==> src/rtl/spi_reg_bank.sv <==
// spi_reg_bank: SPI-framed register bank sitting behind spi_slave.
// Frames transactions on synchronised CS/SCLK, commits 40-bit write frames into
// control words, serves reads, and clears control words if the host goes silent.
module spi_reg_bank #(
  parameter int unsigned N_RO        = 4,
  parameter int unsigned N_RW        = 8,
  parameter logic [31:0] ID_WORD     = 32'hA11C0001,
  parameter int unsigned WDOG_CYCLES = 50_000_000
) (
  input  logic                Clk,
  input  logic                Reset,
  input  logic                SPI_CS,
  input  logic                SPI_CLK,
  input  logic [7:0]          Data_Addr,
  input  logic [31:0]         Data_Read,
  output logic [31:0]         Data_Write,
  input  logic [32*N_RO-1:0]  Status_In,
  output logic [32*N_RW-1:0]  Ctrl_Out,
  output logic                Wr_Strobe,
  output logic [5:0]          Wr_Index,
  output logic                Wdog_Expired
);

  localparam int unsigned DATA_W    = 32;
  localparam int unsigned CNT_W     = 6;
  localparam int unsigned ERR_W     = 16;
  localparam int unsigned WDOG_W    = 32;
  localparam int unsigned RW_BASE_I = 64;

  localparam logic [CNT_W-1:0]  FRAME_BITS  = CNT_W'(40);
  localparam logic [CNT_W-1:0]  CNT_MAX     = '1;
  localparam logic [ERR_W-1:0]  ERR_MAX     = '1;
  localparam logic [6:0]        RW_BASE     = 7'(RW_BASE_I);
  localparam logic [6:0]        RW_END      = 7'(RW_BASE_I + N_RW);
  localparam logic [6:0]        IDX_TX      = 7'h7E;
  localparam logic [6:0]        IDX_ERR     = 7'h7F;
  localparam logic [WDOG_W-1:0] WDOG_RELOAD = WDOG_W'(WDOG_CYCLES);

  typedef enum logic [1:0] {
    S_IDLE,
    S_ACTIVE,
    S_COMMIT
  } state_t;

  state_t state;
  state_t state_next;

  // [0] first sync flop, [1] synchronised level, [2] previous synchronised level
  logic [2:0] cs_pipe;
  logic [2:0] sclk_pipe;
  logic       cs_fall;
  logic       cs_rise;
  logic       sclk_rise;

  logic [CNT_W-1:0]  bit_cnt;
  logic [DATA_W-1:0] tx_count;
  logic [ERR_W-1:0]  err_count;
  logic [WDOG_W-1:0] wdog_cnt;
  logic [DATA_W-1:0] ctrl [N_RW];

  logic [6:0]        addr_idx;
  logic              commit;
  logic              len_ok;
  logic              rw_hit;
  logic              wr_valid;
  logic              wr_err;
  logic [5:0]        wr_idx;
  logic              wdog_fire;
  logic [DATA_W-1:0] rd_data;

  // Two-flop synchronisers plus one history flop for edge detection
  always_ff @(posedge Clk) begin
    if (Reset) begin
      cs_pipe   <= 3'b111;
      sclk_pipe <= 3'b000;
    end else begin
      cs_pipe   <= {cs_pipe[1:0], SPI_CS};
      sclk_pipe <= {sclk_pipe[1:0], SPI_CLK};
    end
  end

  assign cs_fall   = cs_pipe[2] & ~cs_pipe[1];
  assign cs_rise   = ~cs_pipe[2] & cs_pipe[1];
  assign sclk_rise = ~sclk_pipe[2] & sclk_pipe[1];

  // Frame FSM state register
  always_ff @(posedge Clk) begin
    if (Reset) begin
      state <= S_IDLE;
    end else begin
      state <= state_next;
    end
  end

  // Frame FSM next-state: CS low opens a frame, CS high closes it for one commit cycle
  always_comb begin
    state_next = state;
    case (state)
      S_IDLE:   if (cs_fall) state_next = S_ACTIVE;
      S_ACTIVE: if (cs_rise) state_next = S_COMMIT;
      S_COMMIT: state_next = S_IDLE;
      default:  state_next = S_IDLE;
    endcase
  end

  // Bit counter: cleared at frame start, saturating count of SCLK rising edges
  always_ff @(posedge Clk) begin
    if (Reset) begin
      bit_cnt <= '0;
    end else if ((state == S_IDLE) && cs_fall) begin
      bit_cnt <= '0;
    end else if ((state == S_ACTIVE) && sclk_rise && (bit_cnt != CNT_MAX)) begin
      bit_cnt <= bit_cnt + CNT_W'(1);
    end
  end

  // Commit decode: classify the closing frame as valid write, error, or no-op read
  always_comb begin
    addr_idx  = Data_Addr[6:0];
    commit    = (state == S_COMMIT);
    len_ok    = (bit_cnt == FRAME_BITS);
    rw_hit    = (addr_idx >= RW_BASE) && (addr_idx < RW_END);
    wr_valid  = commit && len_ok && Data_Addr[7] && rw_hit;
    wr_err    = commit && (!len_ok || (Data_Addr[7] && !rw_hit));
    wr_idx    = 6'(addr_idx - RW_BASE);
    wdog_fire = (wdog_cnt == WDOG_W'(1)) && !wr_valid;
  end

  // Transaction and error counters
  always_ff @(posedge Clk) begin
    if (Reset) begin
      tx_count  <= '0;
      err_count <= '0;
    end else begin
      if (commit) begin
        tx_count <= tx_count + DATA_W'(1);
      end
      if (wr_err && (err_count != ERR_MAX)) begin
        err_count <= err_count + ERR_W'(1);
      end
    end
  end

  // Watchdog down-counter; a zero reload value keeps it parked at zero
  always_ff @(posedge Clk) begin
    if (Reset) begin
      wdog_cnt <= WDOG_RELOAD;
    end else if (wr_valid) begin
      wdog_cnt <= WDOG_RELOAD;
    end else if (wdog_cnt != '0) begin
      wdog_cnt <= wdog_cnt - WDOG_W'(1);
    end
  end

  // Control words, write strobe/index and expiry flag; a valid write beats expiry
  always_ff @(posedge Clk) begin
    if (Reset) begin
      for (int unsigned k = 0; k < N_RW; k++) begin
        ctrl[k] <= '0;
      end
      Wr_Strobe    <= 1'b0;
      Wr_Index     <= '0;
      Wdog_Expired <= 1'b0;
    end else begin
      Wr_Strobe <= wr_valid;
      if (wr_valid) begin
        for (int unsigned k = 0; k < N_RW; k++) begin
          if (wr_idx == 6'(k)) begin
            ctrl[k] <= Data_Read;
          end
        end
        Wr_Index     <= wr_idx;
        Wdog_Expired <= 1'b0;
      end else if (wdog_fire) begin
        for (int unsigned k = 0; k < N_RW; k++) begin
          ctrl[k] <= '0;
        end
        Wdog_Expired <= 1'b1;
      end
    end
  end

  // Flatten control words onto the output bus
  always_comb begin
    Ctrl_Out = '0;
    for (int unsigned k = 0; k < N_RW; k++) begin
      Ctrl_Out[32*k +: 32] = ctrl[k];
    end
  end

  // Read map decode for the currently addressed index
  always_comb begin
    rd_data = '0;
    if (addr_idx == 7'h00) begin
      rd_data = ID_WORD;
    end
    for (int unsigned k = 0; k < N_RO; k++) begin
      if (addr_idx == 7'(k + 1)) begin
        rd_data = Status_In[32*k +: 32];
      end
    end
    for (int unsigned k = 0; k < N_RW; k++) begin
      if (addr_idx == 7'(RW_BASE_I + k)) begin
        rd_data = ctrl[k];
      end
    end
    if (addr_idx == IDX_TX) begin
      rd_data = tx_count;
    end
    if (addr_idx == IDX_ERR) begin
      rd_data = {16'b0, err_count};
    end
  end

  // Registered read data, refreshed every cycle
  always_ff @(posedge Clk) begin
    if (Reset) begin
      Data_Write <= '0;
    end else begin
      Data_Write <= rd_data;
    end
  end

endmodule

==> config.mk <==
export PLATFORM = ihp-sg13g2
export DESIGN_NAME = spi_reg_bank
export DESIGN_NICKNAME = d
export VERILOG_FILES = /design/src/rtl/spi_reg_bank.sv
export SDC_FILE = /design/constraint.sdc
export NUM_CORES = 1
export LEC_CHECK = 0
export BUFFER_PORTS_ARGS = -buffer_cell sg13g2_buf_2
export CORE_AREA = 30 30 254 480
export CTS_CLUSTER_DIAMETER = 150
export DETAILED_ROUTE_END_ITERATION = 10
export DIE_AREA = 0 0 284 510
export PLACE_DENSITY_LB_ADDON = 0.3
export SYNTH_ARGS = -nofsm -noshare
export SYNTH_HDL_FRONTEND = slang
export SYNTH_SLANG_ARGS = --single-unit
==> constraint.sdc <==
create_clock -name Clk -period 2.3 [get_ports Clk]
set_clock_uncertainty 0.15 [all_clocks]
set_input_delay 0.23 -clock Clk [delete_from_list [all_inputs] [get_ports Clk]]
set_output_delay 0.23 -clock Clk [all_outputs]
set_load 0.02 [all_outputs]
* Word level (Yosys, flattened, before mapping)
Memories as Yosys holds them, arrays and structs flattened.
Cells that the tools add are included.
** Cells by class
- Add/sub/neg operators :: 5
- Order comparisons :: 2
- Equality and inequality tests :: 29
- Multiplexer cells :: 72
- Bitwise logic cells :: 22
- Reductions and logical operators :: 23
** Operators with widths (number)
- $mux 32 :: 30
- $eq 7x7->1 const B :: 10
- $mux 1 :: 38
- $add 32x1->32 const B :: 1
- $eq 32x1->1 const B :: 1
- $reduce_bool 32->1 :: 1
- $sub 32x1->32 const B :: 1
- $eq 6x3->1 const B :: 4
- $add 16x1->16 const B :: 1
- $mux 16 :: 1
- $ne 16x16->1 const B :: 1
- $or 1x1->1 :: 16
- $eq 7x2->1 const B :: 2
- $eq 6x2->1 const B :: 2
- $logic_and 1x1->1 :: 11
- $eq 7x1->1 const B :: 1
- $eq 7x3->1 const B :: 1
- $ge 7x7->1 const B :: 1
- $logic_not 7->1 :: 1
- $lt 7x7->1 const B :: 1
- $add 6x1->6 const B :: 1
- $eq 6x1->1 const B :: 1
- $eq 6x6->1 const B :: 1
- $logic_not 6->1 :: 1
- 14 further kinds :: 24
** Storage, ports and cells
- Register bits after elaboration :: 134
- Bits in writable memories :: 256
- Input port bits :: 172
- Output and inout bits :: 296
- Memories kept :: 1
** Memories
- ctrl :: words 8, width 32, rd ports 8, clocked after Yosys merged registers in 0, write ports 8, RTL line 59 : logic [DATA_W-1:0] ctrl [N_RW];

* Longest topological paths before layout
Gate-level depths: netlist of the first run.
- Word-level depth :: 16
- Mapped depth :: 12
- Gate-level depth less buffers :: 6

* Worst setup path after synthesis of the first run
No wires, ideal clock.
- Path kind :: register to register
- Start point :: register wdog_cnt[8]
- End point :: memory ctrl[2][1], in the netlist ctrl[0][65]
- Library setup time :: 0.118 ns
- Data arrival time :: 1.337 ns
- Path slack :: 0.695 ns
- Stages on the path, launching flop included :: 13
- Path buffers :: 6
- Clock period less this slack :: 1.605 ns
- Cells stage by stage :: dfrbpq_1 buf_4 or4_1 buf_4 or4_1 buf_4 nor3_2 buf_8 a221oi_1 buf_4 buf_8 a22oi_1 inv_1
** RTL lines
- start, declared :: RTL line 58 : logic [WDOG_W-1:0] wdog_cnt;
- start signal, assigned :: RTL line 151 : wdog_cnt <= wdog_cnt - WDOG_W'(1);
- end, declared :: RTL line 59

* Worst setup path after layout of the first run
- Start point :: input Data_Addr[1]
- End point :: register Data_Write[15]
** On the way
- Cells in the longest elaborated chain, start to end :: 15
** RTL lines
- start, declared :: RTL line 14 : input logic [7:0] Data_Addr,
- $eq 7x1->1 :: RTL line 198 : if (addr_idx == 7'(k + 1)) begin
- $mux 32 (4 in a row) :: RTL line 198
- $mux 32 (8 in a row) :: RTL line 203 : if (addr_idx == 7'(RW_BASE_I + k)) begin
- $mux 32 :: RTL line 207 : if (addr_idx == IDX_TX) begin
- $mux 16 (*) :: RTL line 210 : if (addr_idx == IDX_ERR) begin
- end signal, assigned :: RTL line 220 : Data_Write <= rd_data;
- end, declared :: RTL line 16 : output logic [31:0] Data_Write,
Mark *: on every way between the ends. The rest lies on a longest branch, timed or not.
A chain may end at the register's enable or synchronous reset.

==> results of run 1 <==
[per-layer routing]
| metal | wire length, um | GRT usage |
|---|---|---|
| Metal5 | 453 | 0.000639 |
| Metal2 | 63900 | 0.298 |
| Metal3 | 59100 | 0.182 |
| Metal4 | 15900 | 0.0253 |
[cell usage in the layout (no fill, tap or decap), types with 5 or more instances in the layout]
cell type	instances
sg13g2_a21o_1	9
sg13g2_a21oi_1	154
sg13g2_a221oi_1	32
sg13g2_a22oi_1	290
sg13g2_and2_1	39
sg13g2_and3_1	5
sg13g2_and4_1	8
sg13g2_buf_1	151
sg13g2_buf_16	67
sg13g2_buf_2	509
sg13g2_buf_4	28
sg13g2_buf_8	54
sg13g2_dfrbpq_1	390
sg13g2_dlygate4sd3_1	20
sg13g2_inv_1	185
sg13g2_mux2_1	43
sg13g2_nand2_1	296
sg13g2_nand2b_1	20
sg13g2_nand3_1	57
sg13g2_nand3b_1	8
sg13g2_nand4_1	26
sg13g2_nor2_1	135
sg13g2_nor2b_1	35
sg13g2_nor3_1	27
sg13g2_nor3_2	7
sg13g2_nor4_1	18
sg13g2_nor4_2	6
sg13g2_o21ai_1	79
sg13g2_or2_1	16
sg13g2_or4_1	6
sg13g2_tiehi	390
sg13g2_xnor2_1	17
sg13g2_xor2_1	41
[tightest hold or removal path, cell delays in order]
cell,delay (ns)
sg13g2_buf_2,0.14
sg13g2_nand2_1,0.06
sg13g2_o21ai_1,0.04
[path summary, 6_finish.rpt]
path | to | slack, ns | cells past startpoint
max | Data_Write[15] | 0.17 | 9
min | ctrl[0][20] | 0.06 | 3
max reg2reg | ctrl[0][88] | 0.18 | 9
min reg2reg | sclk_pipe[1] | 0.12 | 1
[power groups by stage]
stage	clock network, mW	logic, mW	registers, mW
5_1_grt	6.53	0.824	9.22
6_report	6.30	0.772	9.22
3_5_place_dp	0	0.723	9.30
3_3_place_gp	0	0.718	9.30
4_1_cts	6.30	0.747	9.22
2_1_floorplan	0	0.412	9.29
[through the flow]
stage / hold slack (ns) / TNS, ns / cells / cell area (sq um) / util
2_1_floorplan: 0.0964 / 0 / 2625 / 39600 / -
3_3_place_gp: 0.101 / -0.0173 / 3090 / 44000 / 0.441
3_5_place_dp: 0.108 / -0.0625 / 3091 / 44000 / 0.441
4_1_cts: 0.00177 / 0 / 3177 / 47300 / 0.474
5_1_grt: 0.00514 / 0 / 3177 / 47300 / 0.474
6_report: 0.0558 / 0 / 3177 / 47300 / 0.474
[repair_timing]
item	in CTS	in global routing
gates resized for setup	0	0
hold endpoints to repair	71	0
hold buffers	20	0
[sequential cells by signal, indices dropped and copies added (netlist names)]
signal,flops
ctrl,256
Data_Write,32
sclk_pipe,3
Wdog_Expired,1
state,2
Wr_Index,6
bit_cnt,6
Wr_Strobe,1
tx_count,32
wdog_cnt,32
cs_pipe,3
err_count,16
[layout make-up]
class,instances,area [sq um],share of cell area
sequential,390,19100,0.404
timing repair buffer,764,7810,0.165
multi-input combinational,1382,13600,0.287
clock inverter,1,7.26,0.000153
tie,390,2830,0.0599
clock buffer,65,2950,0.0624
inverter,185,1010,0.0213
[logic make-up (layout without fill, tap and decap cells)]
group	Yosys count	after routing	synth area share
AOI/OAI and AO/OA	565	565	0.159
xor gates and xnor gates	58	58	0.0229
buffers and inverters	463	1015	0.112
DFF	390	390	0.519
muxes	44	44	0.0222
other	1	390	0.000197
and+or+nand+nor	715	715	0.164
[synthesized netlist by cell type (7+ instances only)]
master / n / area share
sg13g2_dfrbpq_1: 390 / 0.52
sg13g2_nand2_1: 296 / 0.058
sg13g2_a22oi_1: 290 / 0.086
sg13g2_inv_1: 185 / 0.027
sg13g2_a21oi_1: 154 / 0.038
sg13g2_nor2_1: 135 / 0.027
sg13g2_buf_1: 105 / 0.021
sg13g2_buf_2: 86 / 0.021
sg13g2_o21ai_1: 79 / 0.019
sg13g2_nand3_1: 57 / 0.014
sg13g2_buf_4: 53 / 0.021
sg13g2_mux2_1: 43 / 0.021
sg13g2_xor2_1: 41 / 0.016
sg13g2_and2_1: 39 / 0.0096
sg13g2_nor2b_1: 35 / 0.0086
sg13g2_buf_8: 34 / 0.022
sg13g2_a221oi_1: 32 / 0.013
sg13g2_nor3_1: 27 / 0.0067
sg13g2_nand4_1: 26 / 0.0077
sg13g2_nand2b_1: 20 / 0.0049
sg13g2_nor4_1: 18 / 0.0053
sg13g2_xnor2_1: 17 / 0.0067
sg13g2_or2_1: 16 / 0.0039
sg13g2_a21o_1: 9 / 0.0031
sg13g2_and4_1: 8 / 0.0032
sg13g2_nand3b_1: 8 / 0.0028
sg13g2_nor3_2: 7 / 0.0031
==> PnR_summary.wiki, run 1 <==
{| class="wikitable"
! Metric !! Value
|-
| Cell area after synthesis || 36800 sq um
|-
| Avg Cell Area, Syn || 16.5 sq um
|-
| Flop and latch count out of synthesis || 390
|-
| Most used DFF post-synth || sg13g2_dfrbpq_1
|-
| Postcts setup bufs || 0
|-
| Number of library cell types mapped by synthesis || 36
|-
| Sequential fraction of the synthesis area || 0.519
|-
| Leftover overflow at the end of global routing || 0
|-
| Startpoint of the tightest hold check path || Data_Read[20]
|-
| Achievable clock frequency || 0.470 GHz
|-
| WP buf/inv || 5
|-
| Worst Setup Slack post-DPL || -0.0625 ns
|-
| Chain of cells forming the critical path || buf_2 -> buf_1 -> buf_1 -> buf_1 -> nand3_1 -> buf_1 -> o21ai_1 -> nor3_1 -> a21oi_1
|-
| X dimension of the die || 284 um
|-
| Insertion delay of the later-clocked pin in the worst-skew pair || 0.30 ns
|-
| Critical path launch point type || primary input
|-
| Buffer type at the clock tree root || sg13g2_buf_16
|-
| Largest stage delay on the critical path || 0.33 ns
|-
| Slowest cell on the critical path || sg13g2_nand3_1
|-
| Required @ worst endpoint || 2.32 ns
|-
| Post-layout total power || 16.3 mW
|-
| Max-cap check violation count || 0
|-
| Tightest Hold Check Type || primary input to flop
|-
| Max-slew violations || 0
|-
| Fraction of power consumed by sequential logic || 0.566
|-
| Number of instances in the synthesized netlist || between 2000 and 2500
|-
| Category of cells accounting for the largest share of critical-path delay || buffers and inverters
|-
| Signal arrival time at the worst endpoint || 2.15 ns
|-
| Proportion of layout cells with a drive suffix above 1 || 0.213
|-
| Total clock sinks || 390
|-
| Bufs on Longest Clock Path || 3
|-
| Num ports || 468
|-
| Cell-internal power || approximately 14 mW
|-
| TritonCTS clock tree || built
|-
| Detailed-route DRC error count || 0
|-
| Number of antenna-violating nets in the routed design || 0
|-
| Final setup slack of the worst path || between 0.15 and 0.2 ns
|-
| Pins over their fanout limit || 0
|-
| Detailed Routing Iterations Pass 1 || 5
|-
| First-pass GRT wire length || 186000 um
|-
| Wire length per cell || 43.9 um
|-
| Placer's final routability congestion estimate || 0.619
|-
| Vias in the first global route || 19503
|-
| Via total after detailed routing || 20576
|-
| Die height || between 500 and 600 um
|-
| Number of antenna repair diodes || 0
|-
| Static leakage power || 3540 nW
|-
| Worst setup path start || Data_Addr[1]
|-
| Tightest Pin Transition || approximately 0.66 ns
|-
| Max-slew headroom || 0.738
|-
| Combinational cell fraction of total power || 0.047
|-
| Clock transition at path regs || 0.02 ns
|-
| Ratio of final minimum period to clock period || 0.925
|-
| Critical setup path kind || primary input to flop
|-
| Reg2reg start || wdog_cnt[8]
|-
| Net count of the finished layout || 3343
|-
| Initial core utilization || 0.369
|-
| Final HPWL from detailed placement || 117000 um
|-
| TAP cells || 0
|-
| Count of buffers inserted at the top-level ports || 467
|-
| Status || finished clean
|-
| Fill cell count || around 6000
|-
| Die ar. || 145000 sq um
|-
| Fin crit period || 2.13 ns
|-
| Number of placement rows || 118
|-
| Worst IR Drop VDD || 0.0148 V
|-
| Antenna violations before repair || 0
|-
| Crit. End Element || flop
|-
| Average via count per standard cell || approximately 6.5
|-
| Core ar. || 99800 sq um
|-
| Final Hold Viols || 0
|-
| Pin count of the biggest net entering global routing || 9
|-
| Setup-violating endpoint count in the final report || 0
|-
| Highest net fanout along the worst path || 8
|-
| Area growth from synthesis to layout || 28.5%
|-
| Share of power burned in the clock network || 0.387
|-
| Crit path top cell by count || sg13g2_buf_1
|-
| Synthesis warning total || 1
|-
| WL final || 139000 um
|-
| Number of CTS-inserted buffers || 58
|-
| Initial DRC Count || 1883
|-
| Net switching power of the design || 2.72 mW
|-
| GRT Resource Usage Total || 0.123
|-
| Cell Pwr Density || 345 nW/um^2
|-
| Setup repair after global routing missed its margin || false
|-
| Proportion of total power due to net switching || 0.167
|-
| # H-tree levels || 3
|}
Power figures use the tool's default switching activity.
==> run 2: changes to the inputs <==
Settings changed: REMOVE_ABC_BUFFERS set to 1.
==> PnR_summary.wiki, run 2 (same netlist as run 1, synthesis figures left out) <==
{| class="wikitable"
! Metric !! Value
|-
| Status || finished clean
|-
| Detailed-route DRC error count || 0
|-
| Instance count on the critical path || 9
|-
| Setup-violating endpoint count in the final report || 0
|-
| Number of antenna-violating nets in the routed design || 0
|-
| Fill cell count || 6085
|-
| Bufs on Longest Clock Path || 3
|-
| Core ar. || approximately 100000 sq um
|-
| Proportion of total power due to net switching || 0.167
|-
| Number of antenna repair diodes || 0
|-
| Vias in the first global route || 19593
|-
| Post-layout total power || about 16 mW
|-
| Detailed Routing Iterations Pass 1 || 6
|-
| # H-tree levels || 3
|-
| Area growth from synthesis to layout || 26.6%
|-
| Buffer type at the clock tree root || sg13g2_buf_16
|-
| Initial core utilization || 0.369
|-
| Category of cells accounting for the largest share of critical-path delay || simple AND/OR/NAND/NOR gates
|-
| Worst r2r path cells || 9
|-
| Fin crit period || 2.12 ns
|-
| X dimension of the die || 284 um
|-
| Hold_ws || 0.0505 ns
|-
| WL final || 142000 um
|-
| Final HPWL from detailed placement || around 120000 um
|-
| Num ports || 468
|-
| Combinational cell fraction of total power || 0.046
|-
| Worst IR Drop VDD || 0.0474 V
|-
| Cell Pwr Density || 349 nW/um^2
|-
| Clock transition at path regs || ~0.030 ns
|-
| Count of buffers inserted at the top-level ports || 467
|-
| Wire length per cell || 44.8 um
|-
| Number of placement rows || 118
|-
| Setup repair after global routing missed its margin || false
|-
| Critical path launch point type || flop
|-
| Max-cap check violation count || 0
|-
| Average via count per standard cell || 6.57
|-
| Proportion of layout cells with a drive suffix above 1 || 0.206
|-
| Antenna violations before repair || 0
|-
| Crit. End Element || flop
|-
| Insertion delay of the later-clocked pin in the worst-skew pair || 0.30 ns
|-
| TAP cells || 0
|-
| Max-slew violations || 0
|-
| Achievable clock frequency || 0.471 GHz
|-
| Most used cells in the layout excluding fill and tap cells || sg13g2_buf_2 (539), sg13g2_dfrbpq_1 (390), sg13g2_tiehi (390)
|-
| Largest stage delay on the critical path || 0.30 ns
|-
| Max-slew headroom || 0.773
|-
| First-pass GRT wire length || ~190000 um
|-
| Reg2reg start || wdog_cnt[8]
|-
| Ratio of final minimum period to clock period || 0.923
|-
| Die height || 510 um
|-
| Final setup slack of the worst path || 0.177 ns
|-
| Max FFs per register || between 200 and 300
|-
| Fraction of power consumed by sequential logic || 0.567
|-
| Pins over their fanout limit || 0
|-
| Largest register by flop count || ctrl
|-
| Chain of cells forming the critical path || or4_1 -> or4_1 -> nor3_2 -> buf_1 -> a221oi_1 -> buf_2 -> buf_2 -> a22oi_1 -> inv_1
|-
| Signal arrival time at the worst endpoint || 2.15 ns
|-
| Net count of the finished layout || 3340
|-
| Worst Setup Slack post-DPL || 0.116 ns
|-
| Number of CTS-inserted buffers || 58
|-
| Tightest Pin Transition || 0.569 ns
|-
| Final Hold Viols || 0
|-
| Tightest Hold Check Type || primary input to flop
|-
| Die ar. || 145000 sq um
|-
| Via total after detailed routing || 20866
|-
| Highest net fanout along the worst path || 8
|-
| Final standard cell utilization of the core || 0.467
|-
| TritonCTS clock tree || built
|-
| Most frequent standard cell in the layout excluding fill and tap cells || sg13g2_buf_2
|-
| WP buf/inv || 4
|-
| Worst setup path start || wdog_cnt[8]
|-
| Required @ worst endpoint || between 2 and 2.5 ns
|-
| Leftover overflow at the end of global routing || 0
|-
| Static leakage power || around 3500 nW
|-
| Worst hold stages || 3
|-
| Pin count of the biggest net entering global routing || 9
|-
| Cell-internal power || 13.6 mW
|-
| Critical setup path kind || flop to flop
|-
| GRT Resource Usage Total || 0.125
|-
| Slowest cell on the critical path || sg13g2_or4_1
|-
| Placer's final routability congestion estimate || 0.582
|-
| Initial DRC Count || 2112
|-
| Share of power burned in the clock network || 0.386
|-
| Net switching power of the design || 2.71 mW
|-
| Total clock sinks || 390
|-
| Startpoint of the tightest hold check path || Data_Read[20]
|}
run 2: changes by cell type in the layout (fill, tap and decap cells not counted):
cell                  previous run  this run
sg13g2_buf_16                   67        65
sg13g2_dlygate4sd3_1            20        31
sg13g2_buf_2                   509       539
sg13g2_nor4_2                    6         7
sg13g2_buf_8                    54        13
sg13g2_buf_4                    28        18
sg13g2_buf_1                   151       160
sg13g2_nor4_1                   18        17
run 2: path summary, 6_finish.rpt:
path / endpoint / slack [ns]
min reg2reg: sclk_pipe[1] / 0.12
max reg2reg: ctrl[0][44] / 0.18
max: ctrl[0][44] / 0.18
min: ctrl[0][20] / 0.05
run 2: tightest hold or removal path: stages:
cell and delay [ns]:
sg13g2_buf_2 0.13, sg13g2_nand2_1 0.06, sg13g2_o21ai_1 0.04
run 2: area by class of cell:
| class | count | area, sq um | share of cell area |
|---|---|---|---|
| clock inverter | 1 | 7.26 | 0.000156 |
| clock buffer | 65 | 2950 | 0.0633 |
| inverter | 185 | 1010 | 0.0216 |
| timing repair buffer | 761 | 7130 | 0.153 |
| tie | 390 | 2830 | 0.0607 |
| multi-input combinational | 1382 | 13600 | 0.291 |
| sequential | 390 | 19100 | 0.410 |
run 2: layer usage:
layer | share of wire | vias up | global-route usage | wire length [um]
Metal4 | 0.11 | 39 | 0.0215 | 15200
Metal3 | 0.40 | 1393 | 0.176 | 57200
Metal1 | - | 9397 | - | -
Metal2 | 0.49 | 10037 | 0.320 | 69600
Metal5 | 0.0016 | - | 0 | 228
run 2: timing repair:
action | in CTS | in global routing
resized for setup | 0 | 1
setup buffers | 0 | 1
hold buffers | 31 | 0
endpoints found under the hold margin | 158 | 0
endpoints found under the setup margin | 0 | 15
run 2: power groups by stage:
stage                     logic (mW)  clock network, mW  registers, mW
after detailed placement       0.694                  0           9.30
after CTS                      0.730               6.26           9.22
after global routing           0.814               6.50           9.22
final                          0.756               6.29           9.23
after floorplan                0.249                  0           9.30
after global placement         0.691                  0           9.30
run 2: metrics by stage:
step	TNS [ns]	area, sq um	instances
after floorplan	-48.66	36500	2347
after global placement	0	43100	3076
after detailed placement	0	43100	3076
after CTS	0	46600	3173
after global routing	0	46600	3174
final	0	46600	3174
==> run 3: changes to the inputs <==
Settings changed: PLACE_DENSITY_LB_ADDON 0.3 to 0.2.
==> PnR_summary.wiki, run 3 (same netlist as run 1, synthesis figures left out) <==
{| class="wikitable"
! Metric !! Value
|-
| Post-layout total power || around 16 mW
|-
| Setup-violating endpoint count in the final report || 0
|-
| Placer's final routability congestion estimate || 0.596
|-
| Setup repair after global routing missed its margin || false
|-
| Achievable clock frequency || 0.454 GHz
|-
| Die ar. || approximately 140000 sq um
|-
| First-pass GRT wire length || 187000 um
|-
| Required @ worst endpoint || between 2 and 2.5 ns
|-
| Final setup slack of the worst path || 0.0960 ns
|-
| Tightest Pin Transition || approximately 0.50 ns
|-
| Net count of the finished layout || roughly 3300
|-
| X dimension of the die || 284 um
|-
| Fill cell count || 6083
|-
| Buffer type at the clock tree root || sg13g2_buf_16
|-
| Pin count of the biggest net entering global routing || 9
|-
| Final Hold Viols || 0
|-
| Highest net fanout along the worst path || 8
|-
| Tightest Hold Check Type || primary input to flop
|-
| Worst Setup Slack post-DPL || -0.0967 ns
|-
| Insertion delay of the later-clocked pin in the worst-skew pair || 0.30 ns
|-
| Number of antenna-violating nets in the routed design || 0
|-
| Metal2 usage in global routing || 0.309
|-
| Wire length per cell || 44.1 um
|-
| Initial core utilization || 0.369
|-
| Worst IR Drop VDD || 0.00641 V
|-
| Proportion of layout cells with a drive suffix above 1 || 0.200
|-
| Leftover overflow at the end of global routing || 0
|-
| Cell Pwr Density || 349 nW/um^2
|-
| Count of buffers inserted at the top-level ports || 467
|-
| Most used cells in the layout excluding fill and tap cells || sg13g2_buf_2 (514), sg13g2_dfrbpq_1 (390), sg13g2_tiehi (390)
|-
| Vias in the first global route || just under 20000
|-
| Max FFs per register || 256
|-
| WL final || 140000 um
|-
| Max-slew headroom || 0.800
|-
| Die height || 510 um
|-
| Fin crit period || between 2 and 2.5 ns
|-
| Critical setup path kind || flop to flop
|-
| GRT Resource Usage Total || 0.123
|-
| Detailed-route DRC error count || 0
|-
| Number of antenna repair diodes || 0
|-
| Routing layer with the top usage in global route || Metal2
|-
| Number of CTS-inserted buffers || 58
|-
| Number of placement rows || ~120
|-
| Bufs on Longest Clock Path || 3
|-
| Area of all sequential standard cells || 19100 sq um
|-
| # H-tree levels || 3
|-
| Num ports || 468
|-
| TAP cells || 0
|-
| Total clock sinks || 390
|-
| Metal4 track demand over resource || 0.0155
|-
| Footprint of the multi-input gates || 13600 sq um
|-
| Most frequent standard cell in the layout excluding fill and tap cells || sg13g2_buf_2
|-
| Final HPWL from detailed placement || 116000 um
|-
| TritonCTS clock tree || built
|-
| Average via count per standard cell || 6.43
|-
| Postcts setup bufs || 0
|-
| Detailed Routing Iterations Pass 1 || 5
|-
| Via total after detailed routing || 20435
|-
| Static leakage power || 3540 nW
|-
| Core ar. || 99800 sq um
|-
| Max-cap check violation count || 0
|-
| Metal3 usage || 0.184
|-
| Status || finished clean
|-
| Clock transition at path regs || 0.03 ns
|-
| Critical path launch point type || flop
|-
| Antenna violations before repair || 0
|-
| Max-slew violations || 0
|-
| Ratio of final minimum period to clock period || 0.958
|-
| Crit. End Element || flop
|-
| Total Negative Setup Slacks || 0 ns
|-
| Initial DRC Count || about 2000
|-
| Signal arrival time at the worst endpoint || 2.23 ns
|-
| Pins over their fanout limit || 0
|-
| Area growth from synthesis to layout || 26.8%
|-
| Largest register by flop count || ctrl
|}
-- run 3: cell types whose count changed in the layout (fill, tap and decap cells not counted), moves of 3 or more --
| cell | delta |
|---|---|
| sg13g2_buf_1 | +24 |
| sg13g2_buf_8 | +3 |
| sg13g2_buf_2 | -25 |
| sg13g2_buf_4 | +3 |
-- run 3: path summary, 6_finish.rpt --
kind / from / end / slack (ns) / depth (start not counted)
max: state[1] / ctrl[1][91] / 0.1 / 10
min: Data_Addr[2] / Wr_Index[2] / 0.07 / 3
max reg2reg: state[1] / ctrl[1][91] / 0.1 / 10
min reg2reg: sclk_pipe[0] / sclk_pipe[1] / 0.11 / 1
-- run 3: timing repair --
action,4_1_cts,5_1_grt
resized for setup,0,0
hold endpoints to repair,198,3
hold buffers,31,1
-- run 3: layer usage --
metal / share of wire / wire length, um / vias to the layer above
Metal1: - / - / 9418
Metal2: 0.49 / 68200 / 9803
Metal3: 0.42 / 59200 / 1173
Metal4: 0.089 / 12500 / 41
Metal5: 0.0022 / 313 / -
-- run 3: critical path, cell delays in order (launching register included) --
cell	delay (ns)
sg13g2_dfrbpq_1	0.26
sg13g2_nand2b_1	0.22
sg13g2_nor4_2	0.30
sg13g2_nand3_1	0.16
sg13g2_buf_2	0.17
sg13g2_buf_1	0.10
sg13g2_nor2b_1	0.25
sg13g2_buf_2	0.19
sg13g2_buf_4	0.14
sg13g2_nand2_1	0.07
sg13g2_a21oi_1	0.07
-- run 3: final cells by class --
| type | instances | share of cell area |
|---|---|---|
| Clock buffer | 65 | 0.0632 |
| Clock inverter | 1 | 0.000155 |
| Tie cell | 390 | 0.0606 |
| Sequential cell | 390 | 0.409 |
| Multi-Input combinational cell | 1382 | 0.291 |
| Inverter | 185 | 0.0216 |
| Timing Repair Buffer | 767 | 0.154 |
-- run 3: per-stage QoR --
step                       util  instance area [sq um]  std cells  hold slack [ns]
final                     0.468                  46700       3180           0.0659
after global routing      0.468                  46700       3180          0.00795
after CTS                 0.468                  46700       3179        0.0000142
after detailed placement  0.433                  43200       3082            0.106
after global placement    0.433                  43200       3082            0.104
after floorplan               -                  36500       2347           0.0932
-- run 3: where the power goes --
| part | switching [mW] | internal [mW] | total (mW) |
|---|---|---|---|
| clock | 2.21 | 4.11 | 6.32 |
| sequential | 0.0212 | 9.20 | 9.22 |
| combinational | 0.508 | 0.247 | 0.755 |
